This run uses the IHP SG13G2 PDK with a modified .lib file. The gates' delay, capacitance and power values were changed, so the results differ from those of the original IHP SG13G2. The other PDK files (.lef, .gds, wire RC) are unchanged.

==> config.mk <==
export PLATFORM = ihp-sg13g2
export DESIGN_NAME = mem_arbiter
export DESIGN_NICKNAME = d
export VERILOG_FILES = /design/src/rtl/cpu_types_pkg.sv /design/src/rtl/wait_counter.sv /design/src/rtl/mem_arbiter.sv
export SDC_FILE = /design/constraint.sdc
export NUM_CORES = 1
export LEC_CHECK = 0
export BUFFER_PORTS_ARGS = -buffer_cell sg13g2_buf_2
export CAP_MARGIN = 0
export CORE_ASPECT_RATIO = 1.1
export CORE_MARGIN = 20
export CORE_UTILIZATION = 44
export CTS_BUF_LIST = sg13g2_buf_4 sg13g2_buf_8 sg13g2_buf_16
export CTS_CLUSTER_SIZE = 5
export DETAILED_ROUTE_END_ITERATION = 10
export LIB_FILES = /design/modified/sg13g2_stdcell_typ_1p20V_25C.lib
export PLACE_DENSITY = 0.79
export SYNTH_ARGS = -nofsm -noshare
export SYNTH_HDL_FRONTEND = slang
export SYNTH_HIERARCHICAL = 1
export SYNTH_SLANG_ARGS = --single-unit
==> constraint.sdc <==
create_clock -name CLK -period 1.2 [get_ports CLK]
set_input_delay 0.24 -clock CLK [delete_from_list [all_inputs] [get_ports CLK]]
set_output_delay 0.24 -clock CLK [all_outputs]
set_load 0.01 [all_outputs]
==> src/rtl/cpu_types_pkg.sv <==
// Shared types for the memory arbiter: RAM status codes, arbiter states and the word type.
package cpu_types_pkg;

  localparam int unsigned WORD_W = 32;

  typedef logic [WORD_W-1:0] word_t;

  typedef enum logic [1:0] {
    FREE   = 2'd0,
    BUSY   = 2'd1,
    ACCESS = 2'd2,
    ERROR  = 2'd3
  } ramstate_t;

  typedef enum logic [1:0] {
    IDLE   = 2'd0,
    DGRANT = 2'd1,
    IGRANT = 2'd2,
    FAULT  = 2'd3
  } arb_state_t;

endpackage

==> src/rtl/wait_counter.sv <==
// Counts cycles a granted request has spent waiting on the RAM; flags once TIMEOUT is reached.
module wait_counter #(
  parameter int unsigned TIMEOUT = 255
) (
  input  logic clk,
  input  logic rst_n,
  input  logic clr_i,
  input  logic en_i,
  output logic expired_o
);

  localparam int unsigned CNT_W = $clog2(TIMEOUT + 1);

  logic [CNT_W-1:0] count_q;
  logic [CNT_W-1:0] count_d;

  assign expired_o = (count_q >= CNT_W'(TIMEOUT));

  // Saturate at TIMEOUT so the flag can never wrap back to zero.
  always_comb begin
    count_d = count_q;
    if (clr_i) begin
      count_d = '0;
    end else if (en_i && !expired_o) begin
      count_d = count_q + CNT_W'(1);
    end
  end

  always_ff @(posedge clk or negedge rst_n) begin
    if (!rst_n) begin
      count_q <= '0;
    end else begin
      count_q <= count_d;
    end
  end

endmodule

==> src/rtl/mem_arbiter.sv <==
// Single-port RAM arbiter: data requests win over fetches, no preemption, one bubble
// between accesses, and a sticky fault on RAM error or wait timeout.
module mem_arbiter
  import cpu_types_pkg::*;
#(
  parameter int unsigned ADDR_W  = 32,
  parameter int unsigned DATA_W  = 32,
  parameter int unsigned TIMEOUT = 255
) (
  input  logic              CLK,
  input  logic              nRST,
  input  logic              iREN,
  input  logic [ADDR_W-1:0] iaddr,
  input  logic              dREN,
  input  logic              dWEN,
  input  logic [ADDR_W-1:0] daddr,
  input  logic [DATA_W-1:0] dstore,
  input  logic              halt,
  output logic              ihit,
  output logic [DATA_W-1:0] iload,
  output logic              dhit,
  output logic [DATA_W-1:0] dload,
  output logic              ramREN,
  output logic              ramWEN,
  output logic [ADDR_W-1:0] ramaddr,
  output logic [DATA_W-1:0] ramstore,
  input  logic [DATA_W-1:0] ramload,
  input  logic [1:0]        ramstate,
  output logic              mem_fault
);

  arb_state_t        state_q, state_d;
  logic [ADDR_W-1:0] iaddr_q, iaddr_d;
  logic [ADDR_W-1:0] daddr_q, daddr_d;
  logic [DATA_W-1:0] dstore_q, dstore_d;
  logic              dren_q, dren_d;
  logic              dwen_q, dwen_d;

  ramstate_t rstate;
  logic      d_req;
  logic      in_grant;
  logic      cnt_clr;
  logic      cnt_en;
  logic      cnt_expired;

  assign rstate    = ramstate_t'(ramstate);
  assign d_req     = dREN | dWEN;
  assign in_grant  = (state_q == DGRANT) || (state_q == IGRANT);
  assign cnt_clr   = !in_grant;
  assign cnt_en    = in_grant && ((rstate == FREE) || (rstate == BUSY));
  assign mem_fault = (state_q == FAULT);

  wait_counter #(
    .TIMEOUT (TIMEOUT)
  ) u_wait_counter (
    .clk       (CLK),
    .rst_n     (nRST),
    .clr_i     (cnt_clr),
    .en_i      (cnt_en),
    .expired_o (cnt_expired)
  );

  always_comb begin
    state_d  = state_q;
    iaddr_d  = iaddr_q;
    daddr_d  = daddr_q;
    dstore_d = dstore_q;
    dren_d   = dren_q;
    dwen_d   = dwen_q;
    ihit     = 1'b0;
    dhit     = 1'b0;
    iload    = '0;
    dload    = '0;
    ramREN   = 1'b0;
    ramWEN   = 1'b0;
    ramaddr  = '0;
    ramstore = '0;

    case (state_q)
      IDLE: begin
        if (d_req) begin
          state_d  = DGRANT;
          daddr_d  = daddr;
          dstore_d = dstore;
          dren_d   = dREN;
          dwen_d   = dWEN;
        end else if (iREN && !halt) begin
          state_d = IGRANT;
          iaddr_d = iaddr;
        end
      end

      // Enables follow the live request so a withdrawal drops them in the same cycle.
      DGRANT: begin
        ramaddr  = daddr_q;
        ramstore = dstore_q;
        if (d_req) begin
          ramWEN = dwen_q;
          ramREN = dren_q & ~dwen_q;
        end
        if (rstate == ERROR) begin
          state_d = FAULT;
        end else if (!d_req) begin
          state_d = IDLE;
        end else if (rstate == ACCESS) begin
          dhit    = 1'b1;
          dload   = ramload;
          state_d = IDLE;
        end else if (cnt_expired) begin
          state_d = FAULT;
        end
      end

      IGRANT: begin
        ramaddr = iaddr_q;
        ramREN  = iREN;
        if (rstate == ERROR) begin
          state_d = FAULT;
        end else if (!iREN) begin
          state_d = IDLE;
        end else if (rstate == ACCESS) begin
          ihit    = 1'b1;
          iload   = ramload;
          state_d = IDLE;
        end else if (cnt_expired) begin
          state_d = FAULT;
        end
      end

      FAULT: begin
        state_d = FAULT;
      end
    endcase
  end

  always_ff @(posedge CLK or negedge nRST) begin
    if (!nRST) begin
      state_q  <= IDLE;
      iaddr_q  <= '0;
      daddr_q  <= '0;
      dstore_q <= '0;
      dren_q   <= 1'b0;
      dwen_q   <= 1'b0;
    end else begin
      state_q  <= state_d;
      iaddr_q  <= iaddr_d;
      daddr_q  <= daddr_d;
      dstore_q <= dstore_d;
      dren_q   <= dren_d;
      dwen_q   <= dwen_d;
    end
  end

endmodule

==> ihp-sg13g2_excerpts/config.mk <==
# From ihp-sg13g2/config.mk (excerpt)
# The design's config.mk overrides what is set with ?=.
export DONT_USE_CELLS += \
sg13g2_lgcp_1 \
sg13g2_sighold \
sg13g2_slgcp_1 \
sg13g2_dfrbp_2
export IO_PLACER_V ?= Metal2
export IO_PLACER_H ?= Metal3
export CORE_MARGIN ?= 17.5
export PLACE_DENSITY ?= 0.65
export MIN_ROUTING_LAYER    ?= Metal2
export MAX_ROUTING_LAYER    ?= Metal5
==> ihp-sg13g2_excerpts/tech.lef <==
# From ihp-sg13g2/lef/sg13g2_tech.lef (excerpt)
LAYER Metal1
  TYPE ROUTING ;
  DIRECTION HORIZONTAL ;
  PITCH 0.42 ;
  WIDTH 0.16 ;
END Metal1
LAYER Metal2
  TYPE ROUTING ;
  DIRECTION VERTICAL ;
  PITCH 0.48 ;
  WIDTH 0.20 ;
END Metal2
LAYER Metal3
  TYPE ROUTING ;
  DIRECTION HORIZONTAL ;
  PITCH 0.42 ;
  WIDTH 0.20 ;
END Metal3
LAYER Metal4
  TYPE ROUTING ;
  DIRECTION VERTICAL ;
  PITCH 0.48 ;
  WIDTH 0.20 ;
END Metal4
LAYER Metal5
  TYPE ROUTING ;
  DIRECTION HORIZONTAL ;
  PITCH 0.42 ;
  WIDTH 0.20 ;
END Metal5
# From ihp-sg13g2/lef/sg13g2_stdcell.lef (excerpt)
SITE CoreSite
  CLASS CORE ;
  SIZE 0.48 BY 3.78 ;
END CoreSite
==> ihp-sg13g2_excerpts/setRC.tcl <==
# From ihp-sg13g2/setRC.tcl (excerpt)
# kohm/um and pF/um, for estimates until the routed wires are extracted.
set_layer_rc -layer Metal2 -resistance 2.53519E-03 -capacitance 1.69121E-04
set_layer_rc -layer Metal3 -resistance 1.54329E-03 -capacitance 1.82832E-04
set_layer_rc -layer Metal4 -resistance 6.31424E-04 -capacitance 1.66454E-04
set_layer_rc -layer Metal5 -resistance 6.84051E-04 -capacitance 8.57431E-05
set_wire_rc -signal -resistance 2.07259E-03 -capacitance 1.73072E-04
set_wire_rc -clock -resistance 2.48603E-03 -capacitance 1.44812E-04
==> ihp-sg13g2_excerpts/modified/cells.lib <==
/* Modified .lib (not the original IHP SG13G2 values) */
/* Excerpt of the modified library that the flow read. Cells: for some kinds of gate, the type with
   the most instances after synthesis of the first run. Some cells of the worst setup path after
   layout of the first run are included. Delay tables are given for some arcs of that path, cut to
   the rows and columns near its slews and loads. Further tables are examples, with their first few
   index points only. Everything else is left out. */
/* /design/modified/sg13g2_stdcell_typ_1p20V_25C.lib (modified) */
library (sg13g2_stdcell_typ_1p20V_25C) {
  delay_model : table_lookup;
  capacitive_load_unit (1,pf);
  leakage_power_unit : "1pW";
  time_unit : "1ns";
  voltage_unit : "1V";
  nom_voltage : 1.2;
  power_lut_template (POWER_7x7ds1) {
    variable_1 : input_transition_time;
    variable_2 : total_output_net_capacitance;
  }
  lu_table_template (TIMING_DELAY_7x7ds1) {
    variable_1 : input_net_transition;
    variable_2 : total_output_net_capacitance;
  }
  power_lut_template (passive_POWER_7x1ds1) {
    variable_1 : input_transition_time;
  }
  cell (sg13g2_a22oi_1) {
    area : 10.8486;
    cell_leakage_power : 188.856;
    pin (Y) {
      direction : "output";
      function : "!((A1*A2)+(B1*B2))";
      timing () {
        related_pin : "A1";
        timing_sense : negative_unate;
        timing_type : combinational;
        cell_rise (TIMING_DELAY_7x7ds1) {
          index_1 ("0.0186, 0.0966, 0.174");
          index_2 ("0.001, 0.0234, 0.039");
          values ( \
            "0.0383935, 0.13174, 0.195776", \
            "0.0582399, 0.155388, 0.219688", \
            "0.0700419, 0.175071, 0.239947" \
          );
        }
      }
    }
    pin (A1) {
      direction : "input";
      capacitance : 0.00428298;
      rise_capacitance : 0.00425119;
      fall_capacitance : 0.00431478;
    }
    pin (A2) {
      direction : "input";
      capacitance : 0.00427205;
      rise_capacitance : 0.00434294;
      fall_capacitance : 0.00420118;
    }
    pin (B1) {
      direction : "input";
      capacitance : 0.00419226;
      rise_capacitance : 0.00438157;
      fall_capacitance : 0.00400297;
    }
    pin (B2) {
      direction : "input";
      capacitance : 0.00416124;
      rise_capacitance : 0.00424873;
      fall_capacitance : 0.00407376;
    }
  }
  cell (sg13g2_and2_1) {
    area : 9.072;
    cell_leakage_power : 189.902;
    pin (X) {
      direction : "output";
      function : "(A*B)";
      timing () {
        related_pin : "B";
        timing_sense : positive_unate;
        timing_type : combinational;
        cell_rise (TIMING_DELAY_7x7ds1) {
          index_1 ("0.0186, 0.0966");
          index_2 ("0.001, 0.0234");
          values ( \
            "0.0574002, 0.113163", \
            "0.0824434, 0.138845" \
          );
        }
      }
      internal_power () {
        related_pin : "B";
        rise_power (POWER_7x7ds1) {
          index_1 ("0.0186, 0.0966");
          index_2 ("0.001, 0.0234");
          values ( \
            "0.00993285, 0.0104444", \
            "0.00961947, 0.0100774" \
          );
        }
      }
    }
    pin (A) {
      direction : "input";
      capacitance : 0.00320363;
      rise_capacitance : 0.00320591;
      fall_capacitance : 0.00320133;
    }
    pin (B) {
      direction : "input";
      capacitance : 0.00319551;
      rise_capacitance : 0.00326277;
      fall_capacitance : 0.00312825;
    }
  }
  cell (sg13g2_buf_2) {
    area : 9.072;
    pin (X) {
      direction : "output";
      function : "A";
      timing () {
        related_pin : "A";
        timing_sense : positive_unate;
        timing_type : combinational;
        cell_rise (TIMING_DELAY_7x7ds1) {
          index_1 ("0.0186, 0.0966");
          index_2 ("0.001, 0.0468");
          values ( \
            "0.0577503, 0.129988", \
            "0.0963137, 0.169665" \
          );
        }
      }
    }
    pin (A) {
      direction : "input";
      capacitance : 0.00366696;
      rise_capacitance : 0.0037282;
      fall_capacitance : 0.00360573;
    }
  }
  cell (sg13g2_buf_8) {
    area : 23.5872;
    cell_leakage_power : 1953.39;
    pin (X) {
      direction : "output";
      function : "A";
    }
    pin (A) {
      direction : "input";
      capacitance : 0.0119921;
      rise_capacitance : 0.0121924;
      fall_capacitance : 0.0117918;
    }
  }
  cell (sg13g2_dfrbpq_1) {
    area : 48.9888;
    cell_leakage_power : 1010.82;
    pin (Q) {
      direction : "output";
      function : "IQ";
    }
    pin (CLK) {
      direction : "input";
      capacitance : 0.00296356;
      rise_capacitance : 0.0031772;
      fall_capacitance : 0.0027143;
      internal_power () {
        rise_power (passive_POWER_7x1ds1) {
          index_1 ("0.0186, 0.0966");
          values ( \
            "0.0182272, 0.0175898" \
          );
        }
      }
    }
    pin (D) {
      direction : "input";
      capacitance : 0.00151899;
      rise_capacitance : 0.0015082;
      fall_capacitance : 0.0015298;
    }
    pin (RESET_B) {
      direction : "input";
      capacitance : 0.00544273;
      rise_capacitance : 0.00545335;
      fall_capacitance : 0.00543387;
    }
    ff (IQ,IQN) {
      clear : "RESET_B'";
      clocked_on : "CLK";
      next_state : "D";
    }
  }
  cell (sg13g2_dfrbpq_2) {
    area : 50.8032;
    pin (Q) {
      direction : "output";
      function : "IQ";
      timing () {
        related_pin : "CLK";
        timing_sense : non_unate;
        timing_type : rising_edge;
        cell_rise (TIMING_DELAY_7x7ds1) {
          index_1 ("0.0186, 0.0966");
          index_2 ("0.001, 0.0468, 0.078");
          values ( \
            "0.159105, 0.227283, 0.268664", \
            "0.194777, 0.262946, 0.304295" \
          );
        }
      }
    }
    pin (CLK) {
      direction : "input";
      capacitance : 0.00297359;
      rise_capacitance : 0.0031876;
      fall_capacitance : 0.00272391;
    }
    pin (D) {
      direction : "input";
      capacitance : 0.00152291;
      rise_capacitance : 0.00151226;
      fall_capacitance : 0.00153357;
    }
    pin (RESET_B) {
      direction : "input";
      capacitance : 0.00548987;
      rise_capacitance : 0.00550096;
      fall_capacitance : 0.00548064;
    }
    ff (IQ,IQN) {
      clear : "RESET_B'";
      clocked_on : "CLK";
      next_state : "D";
    }
  }
  cell (sg13g2_inv_1) {
    area : 5.4432;
    cell_leakage_power : 90.7246;
    pin (Y) {
      direction : "output";
      function : "!(A)";
      timing () {
        related_pin : "A";
        timing_sense : negative_unate;
        timing_type : combinational;
        cell_rise (TIMING_DELAY_7x7ds1) {
          index_1 ("0.0186, 0.0966, 0.174");
          index_2 ("0.001, 0.0234, 0.039");
          values ( \
            "0.0146009, 0.0602768, 0.0909773", \
            "0.0282817, 0.0904391, 0.122363", \
            "0.0351161, 0.114331, 0.149978" \
          );
        }
      }
    }
    pin (A) {
      direction : "input";
      capacitance : 0.00335492;
      rise_capacitance : 0.00341546;
      fall_capacitance : 0.00329438;
    }
  }
  cell (sg13g2_mux2_1) {
    area : 18.144;
    cell_leakage_power : 645.408;
    pin (X) {
      direction : "output";
      function : "(!S*A0)+(S*A1)";
      timing () {
        related_pin : "A0";
        timing_sense : positive_unate;
        timing_type : combinational;
        cell_rise (TIMING_DELAY_7x7ds1) {
          index_1 ("0.0186, 0.0966");
          index_2 ("0.001, 0.0234, 0.039");
          values ( \
            "0.0715415, 0.135491, 0.175688", \
            "0.103701, 0.167952, 0.208236" \
          );
        }
      }
      internal_power () {
        related_pin : "S";
        rise_power (POWER_7x7ds1) {
          index_1 ("0.0186, 0.0966");
          index_2 ("0.001, 0.0234");
          values ( \
            "0.0087137, 0.00907908", \
            "0.00862601, 0.00897286" \
          );
        }
      }
    }
    pin (A0) {
      direction : "input";
      capacitance : 0.00364252;
      rise_capacitance : 0.00369814;
      fall_capacitance : 0.00358688;
    }
    pin (A1) {
      direction : "input";
      capacitance : 0.00377884;
      rise_capacitance : 0.00383424;
      fall_capacitance : 0.00372344;
    }
    pin (S) {
      direction : "input";
      capacitance : 0.00661591;
      rise_capacitance : 0.00667653;
      fall_capacitance : 0.00655528;
    }
  }
  cell (sg13g2_nand2_1) {
    area : 7.2576;
    cell_leakage_power : 163.304;
    pin (Y) {
      direction : "output";
      function : "!(A*B)";
    }
    pin (A) {
      direction : "input";
      capacitance : 0.0032611;
      rise_capacitance : 0.00330823;
      fall_capacitance : 0.00321397;
    }
    pin (B) {
      direction : "input";
      capacitance : 0.00336528;
      rise_capacitance : 0.00349851;
      fall_capacitance : 0.00323203;
    }
  }
  cell (sg13g2_nand2_2) {
    area : 10.8864;
    pin (Y) {
      direction : "output";
      function : "!(A*B)";
      timing () {
        related_pin : "A";
        timing_sense : negative_unate;
        timing_type : combinational;
        cell_fall (TIMING_DELAY_7x7ds1) {
          index_1 ("0.0966, 0.174, 0.3294");
          index_2 ("0.001, 0.0468, 0.078");
          values ( \
            "0.0335783, 0.117221, 0.163662", \
            "0.041717, 0.142032, 0.191322", \
            "0.0526715, 0.181068, 0.238688" \
          );
        }
      }
    }
    pin (A) {
      direction : "input";
      capacitance : 0.00631853;
      rise_capacitance : 0.00642317;
      fall_capacitance : 0.0062139;
    }
    pin (B) {
      direction : "input";
      capacitance : 0.00645584;
      rise_capacitance : 0.00672611;
      fall_capacitance : 0.00618556;
    }
  }
  cell (sg13g2_nor2_1) {
    area : 7.2576;
    cell_leakage_power : 154.238;
    pin (Y) {
      direction : "output";
      function : "!(A+B)";
    }
    pin (A) {
      direction : "input";
      capacitance : 0.00377044;
      rise_capacitance : 0.0037351;
      fall_capacitance : 0.00380578;
    }
    pin (B) {
      direction : "input";
      capacitance : 0.00361963;
      rise_capacitance : 0.00371103;
      fall_capacitance : 0.00352822;
    }
  }
  cell (sg13g2_nor2_2) {
    area : 10.8864;
    pin (Y) {
      direction : "output";
      function : "!(A+B)";
      timing () {
        related_pin : "B";
        timing_sense : negative_unate;
        timing_type : combinational;
        cell_rise (TIMING_DELAY_7x7ds1) {
          index_1 ("0.0186, 0.0966, 0.174");
          index_2 ("0.0234, 0.039");
          values ( \
            "0.0754811, 0.110181", \
            "0.101264, 0.136743", \
            "0.122826, 0.161443" \
          );
        }
      }
    }
    pin (A) {
      direction : "input";
      capacitance : 0.00719612;
      rise_capacitance : 0.00713942;
      fall_capacitance : 0.00725281;
    }
    pin (B) {
      direction : "input";
      capacitance : 0.00694936;
      rise_capacitance : 0.00713139;
      fall_capacitance : 0.00676731;
    }
  }
  cell (sg13g2_o21ai_1) {
    area : 9.072;
    cell_leakage_power : 220.354;
    pin (Y) {
      direction : "output";
      function : "!((A1+A2)*B1)";
      timing () {
        related_pin : "A1";
        timing_sense : negative_unate;
        timing_type : combinational;
        cell_rise (TIMING_DELAY_7x7ds1) {
          index_1 ("0.0186, 0.0966");
          index_2 ("0.001, 0.0234");
          values ( \
            "0.0741941, 0.248226", \
            "0.105837, 0.284196" \
          );
        }
      }
    }
    pin (A1) {
      direction : "input";
      capacitance : 0.00485503;
      rise_capacitance : 0.00498842;
      fall_capacitance : 0.00472164;
    }
    pin (A2) {
      direction : "input";
      capacitance : 0.00481046;
      rise_capacitance : 0.00507966;
      fall_capacitance : 0.00454127;
    }
    pin (B1) {
      direction : "input";
      capacitance : 0.00462187;
      rise_capacitance : 0.00475145;
      fall_capacitance : 0.00449228;
    }
  }
  cell (sg13g2_or2_1) {
    area : 9.072;
    cell_leakage_power : 267.705;
    pin (X) {
      direction : "output";
      function : "(A+B)";
      timing () {
        related_pin : "A";
        timing_sense : positive_unate;
        timing_type : combinational;
        cell_rise (TIMING_DELAY_7x7ds1) {
          index_1 ("0.0186, 0.0966, 0.174");
          index_2 ("0.001, 0.0234");
          values ( \
            "0.045657, 0.0990962", \
            "0.0757596, 0.129623", \
            "0.0951726, 0.14974" \
          );
        }
      }
    }
    pin (A) {
      direction : "input";
      capacitance : 0.00278969;
      rise_capacitance : 0.00277901;
      fall_capacitance : 0.00280035;
    }
    pin (B) {
      direction : "input";
      capacitance : 0.00259575;
      rise_capacitance : 0.00265432;
      fall_capacitance : 0.00253716;
    }
  }
}
# results with the modified .lib
The excerpt's cells in the synthesized netlist of the first run.
Cells by type: dfrbpq_1 (count 108, area of all instances 5290.8 um^2); and2_1 (count 98, area of all instances 889.1 um^2); mux2_1 (count 97, area of all instances 1760.0 um^2); inv_1 (count 38, area of all instances 206.8 um^2); a22oi_1 (count 35, area of all instances 379.7 um^2); buf_8 (count 12, area of all instances 283.0 um^2); buf_2 (count 11, area of all instances 99.8 um^2); o21ai_1 (count 9, area of all instances 81.6 um^2); nand2_1 (count 6, area of all instances 43.5 um^2); nor2_1 (count 6, area of all instances 43.5 um^2); nor2_2 (count 3, area of all instances 32.7 um^2); nand2_2 (count 1, area of all instances 10.9 um^2); or2_1 (count 1, area of all instances 9.1 um^2); types not in the excerpt (16) (count 49, area of all instances 698.5 um^2); total (count 474, area of all instances 9829.1 um^2).

Worst setup path after layout of the first run, arc by arc. With extracted wires. A load is pins plus wire; the timer also models wire resistance, so a delay can differ from the table's value at that load.

Path kind: flip-flop to output port. Clock arrival at the launching flip-flop: 0.3670 ns.

Arc by arc: dfrbpq_2 (arc CLK to Q, edges rise to rise, input wire delay 0.0000 ns, input slew 0.0332 ns, fanout 4, output load 0.0155 pF, arc delay 0.1874 ns, output arrival 0.5544 ns); nor2b_2 (arc B_N to Y, edges rise to rise, input wire delay 0.0001 ns, input slew 0.0423 ns, fanout 4, output load 0.0338 pF, arc delay 0.1419 ns, output arrival 0.6964 ns); nand2_2 (arc A to Y, edges rise to fall, input wire delay 0.0004 ns, input slew 0.1178 ns, fanout 2, output load 0.0117 pF, arc delay 0.0564 ns, output arrival 0.7531 ns); nor2_2 (arc B to Y, edges fall to rise, input wire delay 0.0001 ns, input slew 0.0419 ns, fanout 3, output load 0.0257 pF, arc delay 0.0882 ns, output arrival 0.8413 ns); buf_2 (arc A to X, edges rise to rise, input wire delay 0.0004 ns, input slew 0.0931 ns, fanout 2, output load 0.0193 pF, arc delay 0.1238 ns, output arrival 0.9656 ns); buf_2 (arc A to X, edges rise to rise, input wire delay 0.0002 ns, input slew 0.0528 ns, fanout 4, output load 0.0172 pF, arc delay 0.1003 ns, output arrival 1.0660 ns); and2_1 (arc B to X, edges rise to rise, input wire delay 0.0001 ns, input slew 0.0474 ns, fanout 1, output load 0.0050 pF, arc delay 0.0765 ns, output arrival 1.1426 ns); buf_2 (arc A to X, edges rise to rise, input wire delay 0.0000 ns, input slew 0.0271 ns, fanout 1, output load 0.0144 pF, arc delay 0.0830 ns, output arrival 1.2257 ns).

Arrival time: 1.2259 ns. Required time: 0.9600 ns. Slack: -0.2659 ns.

# results with the modified .lib
==> results.md, run 1 <==
- Status: finished, violations left
- Failing checks: fanout limit, setup timing
- Ys flop type: dfrbpq_1
- Slew Limit Fails: 0
- Worst Setup EP: dload[22]
- Synthesis Warnings: 4
- Post-DP HPWL: 20800 microns
- Syn avg cell area: 20.7 sq um
- Clock latency on the worst-skew pair: 0.37 ns
- Number of I/O pins: 269
- Pin count of the biggest net entering global routing: 17
- Max frequency: 682 MHz
- TritonRoute pass-1 iters: 4
- Initial Util: 45.8%
- Die height: 197 microns
- Synth top area share: 53.8%
- Final worst slack: -0.266 ns
- Synth Instances: 474
- RSZ-0062 raised after global routing: yes
- Antenna violations before repair: 0
- Post-synthesis cell area: 9830 sq um
- Clock transition at path regs: 0.03 ns
- WP data required: 0.96 ns
- Core region area: 21500 sq um
- Share of layout cells above drive strength 1: 44.4%
- First-iteration detailed-routing DRC count: 256
- Syn nets: 610
- Startpoint types: register
- Worst-Margin Slew: 0.252 ns
- Final Skew: 0.0134 ns
- Total CTS buffers: 17
- Switching Fraction: 16.7%
- Clock power frac: 20.3%
- Routed length per placed instance: 31.8 microns
- Synth cell types: 29
- Pint: 17.4 mW
- CTS tree: done
- VDD IR max: 23500 uV
- Worst r2r src: state_q[1]
- Classification of the worst setup path: register to output pin
- Vias in the first global route: 4944
- Fin crit share: 122%
- Well Taps: 0
- Crit path DAT: 1.23 ns
- Worst r2r path cells: 7
- Pins over their fanout limit: 1
- Hold/Removal Path Class: input pin to register
- P_leak: 1300 nW
- Largest area contributor in the netlist: dfrbpq_1
- Largest cells by area after synthesis: dfrbpq_1 (54%), mux2_1 (18%), and2_1 (9.0%)
- WHS: 0.0555 ns
- Total GRT Usage: 9.46%
- Sink Count: 108
- Via-to-Cell Ratio: 5.71
- Vias post-DR: 4741
- Clock buffer depth: 2
- Sequential power share: 56.7%
- Final ANT Viol Nets: 0
- Chip Width: 183 microns
- Residual DRC: 0
- Final setup TNS: -25.00 ns
- Reg2Reg Capture Point: daddr_q[2]
- Crit Path Max Fanout: 4
- Reg2reg setup slack: 0.02 ns
- Wire length of the first global-routing pass: 37800 microns
- Normalized max-slew margin: 89.9%
- GR Overflow Total: 0
- Max-cap violations: 0
- Die area: 35900 sq um
- Yosys reg bits: 108
- FP Rows: 40
- Final Util: 65.7%
- ANT cells: 0
- Cell Pwr Density: 1480 nW/um^2
- Worst Setup End Kind: output pin
- Setup crit start: state_q[0]
- CTS Root Cell: buf_8
- Final net count: 965
- Routability cong.: 0.650
- Gate power share: 23.0%
- Final setup viols: 132
- WL final: 26400 microns
- Sequential share of the synthesized area: 53.8%
- Synth-to-layout area growth: 43.5%
- Sw power: 3.49 mW
- Total power: 20.9 mW
- Final Hold Fails: 0
- Pre-CTS WS: -0.150 ns
- I/O Buffers: 268
- Hold path start: daddr[20]
- Min cycle time layout: 1.47 ns
- H-tree levels: 4
[layout make-up]
cell class	count	area, sq um
sequential	108	5290
fill	956	7370
timing repair buffer	368	4170
multi-input combinational	296	3670
clock buffer	17	749
inverter	38	210
clock inverter	4	21.8
[routing by layer]
| metal | wire, microns | global-route usage, % |
|---|---|---|
| Metal2 | 13200 | 22.7 |
| Metal3 | 12600 | 15.8 |
| Metal4 | 597 | 0.0622 |
| Metal5 | 0 | 0 |
[synth_stat cells (3+ instances only)]
library cell	instances
a22oi_1	35
and2_1	98
buf_16	6
o21ai_1	9
nor2b_1	4
nor2_1	6
dfrbpq_1	108
buf_8	12
a21oi_1	10
buf_2	11
nor2_2	3
nand3_1	5
nand2b_1	5
nor3_1	5
nand2_1	6
inv_1	38
mux2_1	97
[cell families (layout without fill, tap and decap cells)]
kind of cell / count (synthesis) / in the layout / synth area share [%]
buffers and inverters: 70 / 427 / 9.06
AO/OA/AOI/OAI: 54 / 54 / 5.62
AND/OR/NAND/NOR: 145 / 145 / 13.6
flip-flops: 108 / 108 / 53.8
multiplexers: 97 / 97 / 17.9
[stage by stage]
step | cells | cell area [sq um]
6_report | 831 | 14100
5_1_grt | 831 | 14100
4_1_cts | 826 | 13800
3_5_place_dp | 791 | 12500
3_3_place_gp | 790 | 12500
2_1_floorplan | 474 | 9830
[critical path: stages (launching register included)]
cell and delay (ns):
dfrbpq_2 0.19, nor2b_2 0.14, nand2_2 0.06, nor2_2 0.09
buf_2 0.12, buf_2 0.10, and2_1 0.08, buf_2 0.08
[registers in the layout (all words and copies together) (netlist names)]
signal,count
dwen_q,1
state_q,2
iaddr_q,32
u_wait_counter/count_q,8
daddr_q,32
dstore_q,32
dren_q,1
[power by group through the flow]
stage               sequential [mW]  clock [mW]  combinational (mW)
floorplan                      11.7           0                2.31
global route                   11.9        4.39                5.08
CTS                            11.8        4.26                4.41
global placement               11.8           0                3.48
detailed placement             11.9           0                3.57
finish                         11.8        4.23                4.81
[how the worst min path moves through the flow]
stage	to	slack (ns)	depth (start not counted)
global route	daddr_q[12]	0.02	2
detailed placement	dren_q	0.26	2
finish	daddr_q[20]	0.06	2
CTS	daddr_q[13]	0.03	2
floorplan	dren_q	0.25	2
global placement	dren_q	0.26	2
[what timing repair did]
action / in CTS / in global routing
setup buffers: 14 / 7
resized for setup: 49 / 17
hold buffers: 0 / 0
setup endpoints to repair: 140 / 146
pin swaps: 65 / 32
[cell usage in the layout (no fill, tap or decap), types with 3 or more instances in the layout]
master	n
nor3_1	4
nor2b_1	3
buf_16	30
a21oi_1	10
nor2_2	4
buf_2	292
buf_8	25
nor2_1	5
nand2b_1	5
buf_1	32
nand2_1	6
dfrbpq_1	106
o21ai_1	9
and2_1	98
nand3_1	5
inv_1	40
a22oi_1	35
mux2_1	97
buf_4	6
No activity file was read; power rests on OpenSTA's default activity.
==> inputs of run 2 (changes only) <==
--- a/config.mk
+++ b/config.mk
@@ -13,6 +13,7 @@
 export CTS_BUF_LIST = sg13g2_buf_4 sg13g2_buf_8 sg13g2_buf_16
 export CTS_CLUSTER_SIZE = 5
 export DETAILED_ROUTE_END_ITERATION = 10
+export HOLD_SLACK_MARGIN = 0.06
 export LIB_FILES = /design/modified/sg13g2_stdcell_typ_1p20V_25C.lib
 export PLACE_DENSITY = 0.79
 export SYNTH_ARGS = -nofsm -noshare
# results with the modified .lib
==> run 2 against run 1 <==
  * The run still ends with fanout limit, setup timing unresolved
  * Worst setup slack better by 0.0051 ns
  * First-iteration DRC count grew 32%
  * Worst hold slack gained 0.014 ns
  * Utilization grew 5.5 points
  * Highest routed layer unchanged
  * Cell count up 8.4%
  * Die area unchanged
  * Clock skew decreased by 0.011 ns
==> results.md, run 2 (synthesis gave the netlist of run 1 again) <==
- Worst Setup End Kind: output pin
- Biggest regs: daddr_q x32, dstore_q x32, iaddr_q x32
- Total CTS buffers: 17 (unchanged)
- Worst-Margin Slew: 0.263 ns (+0.0113 ns)
- Commonest non-fill, non-tap cell in the layout: buf_2
- Final setup viols: 132 (unchanged)
- Routed length per placed instance: 32.7 microns (+2.7%)
- Failing checks: fanout limit, setup timing
- Clock buffer depth: 2 (unchanged)
- Total GRT Usage: 10.2% (+0.77 points)
- Pre-CTS WS: -0.150 ns (unchanged)
- Die area: 35900 sq um (unchanged)
- Chip Width: 183 microns (unchanged)
- Min cycle time layout: 1.46 ns (-0.00512 ns)
- Status: finished, violations left
- CTS tree: done
- Pin count of the biggest net entering global routing: 17 (unchanged)
- Synth-to-layout area growth: 55.7%
- Die height: 197 microns (unchanged)
- I/O Buffers: 268 (unchanged)
- Antenna violations before repair: 0 (unchanged)
- WL final: 29400 microns (+11%)
- Final cell count without fillers: 901 (+8.4%)
- CTS Root Cell: buf_8
- Startpoint types: register
- WP data required: 0.96 ns (about the same)
- Classification of the worst setup path: register to output pin
- VDD IR max: 22200 uV (-5.5%)
- Placed Cells: 791 (unchanged)
- Area after DPL: 12500 sq um (unchanged)
- Crit path DAT: 1.22 ns (about the same)
- Residual DRC: 0 (unchanged)
- Hold/Removal Path Class: input pin to register
- Sink Count: 108 (unchanged)
- Share of layout cells above drive strength 1: 41.1% (-3.3 points)
- ANT cells: 0 (unchanged)
- Fin crit share: 122% (-0.43 points)
- Final setup TNS: -24.39 ns (+0.609 ns)
- Post-DP HPWL: 20800 microns (unchanged)
- Final Skew: 0.00280 ns (-0.0106 ns)
- Cell Pwr Density: 1390 nW/um^2 (-6.0%)
- Gr busiest metal: Metal2
- Clock transition at path regs: 0.03 ns (about the same)
- Metal3 Use GR: 16.0% (+0.14 points)
- Pins over their fanout limit: 1 (unchanged)
- Final worst slack: -0.261 ns (+0.00512 ns)
- Via-to-Cell Ratio: 5.70 (-0.10%)
- Clock latency on the worst-skew pair: 0.36 ns (about the same)
- Crit Path Max Fanout: 4 (unchanged)
- GR Overflow Total: 0 (unchanged)
- Initial Util: 45.8% (unchanged)
- Wire length of the first global-routing pass: 41000 microns (+8.3%)
- P_leak: 1250 nW (-4.2%)
- TritonRoute pass-1 iters: 4 (unchanged)
- Routability cong.: 0.650 (unchanged)
- Normalized max-slew margin: 89.5% (-0.45 points)
- GR Layer Usage Metal4: 0.348% (+0.29 points)
- Vias post-DR: 5135 (+8.3%)
- Slew Limit Fails: 0 (unchanged)
- Final net count: 1035 (+7.3%)
- Core region area: 21500 sq um (unchanged)
- Max frequency: 685 MHz (+0.35%)
- H-tree levels: 4 (unchanged)
- Final ANT Viol Nets: 0 (unchanged)
- Well Taps: 0 (unchanged)
- RSZ-0062 raised after global routing: yes
- Final Hold Fails: 0 (unchanged)
- Metal2 GRT Util: 25.8% (+3.1 points)
- Post-route cell area: 15300 sq um (+8.4%)
- FP Rows: 40 (unchanged)
- Max-cap violations: 0 (unchanged)
- Most frequent cells in the layout: buf_2 (290), dfrbpq_1 (106), and2_1 (98)
- Vias in the first global route: 5285 (+6.9%)
- First-iteration detailed-routing DRC count: 337 (+32%)
- Number of I/O pins: 269 (unchanged)
run 2: cell types whose count changed in the layout (fill, tap and decap cells not counted), moves of 2 or more:
cell / before / now
buf_1: 32 / 29
dlygate4sd3_1: 0 / 72
buf_2: 292 / 290
buf_8: 25 / 27
run 2: where the power goes:
group,internal (mW),switching (mW)
combinational,3.37,1.81
sequential,11.2,0.653
clock,3.05,1.18
run 2: path summary, 6_finish.rpt:
kind,slack [ns],end,cells after the start,startpoint
worst min register to register,0.27,dren_q,2,dren_q
min in group asynchronous,0.20,dstore_q[20],1,nRST
worst max-delay path,-0.26,dload[22],7,state_q[0]
worst min-delay path,0.07,daddr_q[28],2,daddr[28]
max in group asynchronous,0.63,iaddr_q[11],3,nRST
worst max register to register,0,iaddr_q[19],7,state_q[1]
run 2: per-layer routing:
| metal | vias up | routed length [microns] |
|---|---|---|
| Metal2 | 2428 | 15400 |
| Metal4 | 0 | 1080 |
| Metal1 | 2534 | - |
| Metal3 | 173 | 13000 |
| Metal5 | - | 0 |
run 2: metrics by stage:
| step | power (mW) | utilization, % | hold slack, ns |
|---|---|---|---|
| after global placement | 15.3 | 58.3 | 0.259 |
| after detailed placement | 15.4 | 58.4 | 0.258 |
| after global routing | 21.8 | 71.2 | 0.0604 |
| final | 21.3 | 71.2 | 0.0694 |
| after floorplan | 14.0 | - | 0.247 |
| after CTS | 20.7 | 69.2 | 0.0601 |
run 2: layout make-up:
class / count / area (sq um)
Sequential cell: 108 / 5290
Multi-Input combinational cell: 296 / 3660
Timing Repair Buffer: 438 / 5370
Inverter: 38 / 212
Clock inverter: 4 / 21.8
Clock buffer: 17 / 749
Fill cell: 847 / 6180
run 2: worst max-delay path, cell delays in order, from the launching register on:
cell and delay [ns]:
dfrbpq_2 0.19, nor2b_2 0.14, nand2_2 0.06, nor2_2 0.09, buf_2 0.12, buf_2 0.10
and2_1 0.08, buf_2 0.08
run 2: what timing repair did:
item | CTS | global route
setup buffers | 14 | 5
pin swaps | 65 | 32
setup endpoints to repair | 140 | 146
hold endpoints to repair | 63 | 9
hold buffers | 63 | 9
gates resized for setup | 49 | 21
==> inputs of run 3 (changes only) <==
--- a/config.mk
+++ b/config.mk
@@ -7,13 +7,13 @@
 export LEC_CHECK = 0
 export BUFFER_PORTS_ARGS = -buffer_cell sg13g2_buf_2
 export CAP_MARGIN = 0
-export CORE_ASPECT_RATIO = 1.1
 export CORE_MARGIN = 20
 export CORE_UTILIZATION = 44
 export CTS_BUF_LIST = sg13g2_buf_4 sg13g2_buf_8 sg13g2_buf_16
 export CTS_CLUSTER_SIZE = 5
 export DETAILED_ROUTE_END_ITERATION = 10
-export HOLD_SLACK_MARGIN = 0.06
+export GPL_TIMING_DRIVEN = 0
+export HOLD_SLACK_MARGIN = 0.12
 export LIB_FILES = /design/modified/sg13g2_stdcell_typ_1p20V_25C.lib
 export PLACE_DENSITY = 0.79
 export SYNTH_ARGS = -nofsm -noshare
# results with the modified .lib
==> run 3 against run 2 <==
  * The flow still finishes with violations (fanout limit, setup timing)
  * Via count is 8.4% higher
  * Worst setup slack worse by 0.12 ns
  * Clock power hardly changed
  * Register-to-register slack worse by 0.26 ns
==> results.md, run 3 (synthesis gave the netlist of run 1 again) <==
- Status: finished, violations left
- Failing checks: fanout limit, setup timing
- Clock latency on the worst-skew pair: 0.36 ns (about the same)
- CTS Root Cell: buf_8
- Final setup viols: 234 (+77%)
- TritonRoute pass-1 iters: 5 (+1)
- Number of I/O pins: 269 (unchanged)
- Max frequency: 632 MHz (-7.6%)
- Cell Pwr Density: 1320 nW/um^2 (-4.9%)
- Antenna violations before repair: 0 (unchanged)
- Final worst slack: -0.381 ns (-0.120 ns)
- Worst r2r path cells: 12 (+5)
- H-tree levels: 4 (unchanged)
- Routed length per placed instance: 34.9 microns (+6.8%)
- Normalized max-slew margin: 88.6% (-0.93 points)
- Final Util: 76.5% (+5.3 points)
- FP Rows: 38 (-5.0%)
- Classification of the worst setup path: register to output pin
- Hold path start: iREN
- Pin count of the biggest net entering global routing: 17 (unchanged)
- Fill cells: 759 (-10%)
- Via-to-Cell Ratio: 5.89 (+3.4%)
- Pint: 17.9 mW (+1.5%)
- Pins over their fanout limit: 1 (unchanged)
- Chip Width: 189 microns (+3.8%)
- Well Taps: 0 (unchanged)
- Residual DRC: 0 (unchanged)
- P_leak: 1200 nW (-4.1%)
- Die height: 189 microns (-3.7%)
- Sink Count: 108 (unchanged)
- Post-route cell area: 16400 sq um (+7.2%)
- Hold/Removal Path Class: input pin to register
- Wire length of the first global-routing pass: 46700 microns (+14%)
- WL final: 33000 microns (+12%)
- Final Skew: 0.00287 ns (+0.0000683 ns)
- Crit Path Max Fanout: 8 (+4)
- Final net count: 1079 (+4.3%)
- ANT cells: 0 (unchanged)
- Gate power share: 25.7% (+1.3 points)
- Startpoint types: register
- Synth-to-layout area growth: 66.9%
- Routability cong.: 0.649 (-0.12%)
- First-iteration detailed-routing DRC count: 346 (+2.7%)
- VDD IR max: 14800 uV (-33%)
- RSZ-0062 raised after global routing: yes
- Worst r2r src: state_q[0]
- Initial Util: 45.8% (+0.085 points)
- WP data required: 0.96 ns (about the same)
- Reg2Reg Capture Point: dstore_q[15]
- Most frequent cells in the layout: buf_2 (270), dfrbpq_1 (106), dlygate4sd3_1 (100)
- Crit path DAT: 1.34 ns (+0.12 ns)
- Biggest regs: daddr_q x32, dstore_q x32, iaddr_q x32
- Hold worst-path end: state_q[1]
- Metal2 wire length: 17300 microns (+13%)
- Area after DPL: 12600 sq um (+0.49%)
- Reg2reg setup slack: -0.26 ns (-0.26 ns)
- Worst Hold Path Cells: 4 (+2)
- Clock buffer depth: 2 (unchanged)
- Vias post-DR: 5567 (+8.4%)
- Min cycle time layout: 1.58 ns (+0.120 ns)
- DR WL Metal3: 14000 microns (+7.9%)
- Commonest non-fill, non-tap cell in the layout: buf_2
- Post-DP HPWL: 22000 microns (+5.7%)
- GR Overflow Total: 0 (unchanged)
- Total GRT Usage: 11.7% (+1.5 points)
- Total CTS buffers: 17 (unchanged)
- Final setup TNS: -57.69 ns (-33.30 ns)
- Max-cap violations: 0 (unchanged)
- Share of layout cells above drive strength 1: 39.8% (-1.3 points)
- Sequential power share: 54.7% (-1.0 points)
- Metal4 wire len: 1600 microns (+48%)
- CTS tree: done
- Fin crit share: 132% (+10 points)
- Final ANT Viol Nets: 0 (unchanged)
- Core region area: 21400 sq um (-0.19%)
- Vias in the first global route: 5705 (+7.9%)
- Clock transition at path regs: 0.03 ns (about the same)
- Sw power: 3.80 mW (+4.2%)
- Final Hold Fails: 0 (unchanged)
- Clock power frac: 19.6% (-0.3 points)
- Switching Fraction: 17.5% (+0.38 points)
- Die area: 35900 sq um (about the same)
- Worst Setup End Kind: output pin
- Worst-Margin Slew: 0.287 ns (+0.0233 ns)
- I/O Buffers: 268 (unchanged)
- Slew Limit Fails: 0 (unchanged)
-- run 3: worst max-delay path, cell delays in order, from the launching register on --
cell	delay [ns]
dfrbpq_2	0.20
buf_1	0.12
buf_8	0.10
buf_8	0.07
nor2b_2	0.03
buf_8	0.10
buf_8	0.09
buf_8	0.09
a22oi_1	0.07
inv_1	0.03
buf_2	0.09
-- run 3: stage by stage --
step           power (mW)  std cells  setup WS [ns]  hold slack (ns)
2_1_floorplan        14.0        474         0.0555            0.247
3_3_place_gp         15.4        742         -0.652            0.255
3_5_place_dp         15.7        788          -1.00            0.265
4_1_cts              21.3        938         -0.468            0.122
5_1_grt              22.2        945         -0.446            0.144
6_report             21.7        945         -0.381            0.144
-- run 3: how the worst max path moves through the flow --
| stage | startpoint | endpoint | cells after the start |
|---|---|---|---|
| after CTS | state_q[0] | dload[8] | 9 |
| after floorplan | state_q[0] | u_wait_counter/count_q[6] | 9 |
| after global placement | nRST | daddr_q[22] | 1 |
| final | state_q[0] | ramaddr[4] | 10 |
| after global routing | state_q[0] | ramaddr[29] | 10 |
| after detailed placement | state_q[0] | dstore_q[2] | 10 |
-- run 3: power groups by stage --
stage	Clock, mW	Combinational [mW]	Sequential [mW]
2_1_floorplan	0	2.31	11.7
3_3_place_gp	0	3.55	11.8
3_5_place_dp	0	3.83	11.8
4_1_cts	4.27	5.28	11.8
5_1_grt	4.41	5.83	11.9
6_report	4.24	5.57	11.9
-- run 3: final cells by class --
cell class	count	area, sq um	share of cell area [%]
timing repair buffer	452	5630	34.3
buffer	30	831	5.06
clock inverter	4	21.8	0.133
clock buffer	17	749	4.57
inverter	38	207	1.26
sequential	108	5290	32.3
multi-input combinational	296	3680	22.4
-- run 3: metal layers --
| metal | share of wire [%] | vias to the layer above | global-route usage, % |
|---|---|---|---|
| Metal1 | - | 2635 | - |
| Metal2 | 53 | 2680 | 30.6 |
| Metal3 | 43 | 250 | 17.4 |
| Metal4 | 4.8 | 2 | 0.496 |
| Metal5 | 0.018 | - | 0 |
-- run 3: repair_timing --
action                                  4_1_cts  5_1_grt
pin swaps                                    61        7
setup buffers                                32       10
endpoints found under the hold margin        99        0
resized for setup                           132       19
hold buffers                                100        0
endpoints found under the setup margin      226      234
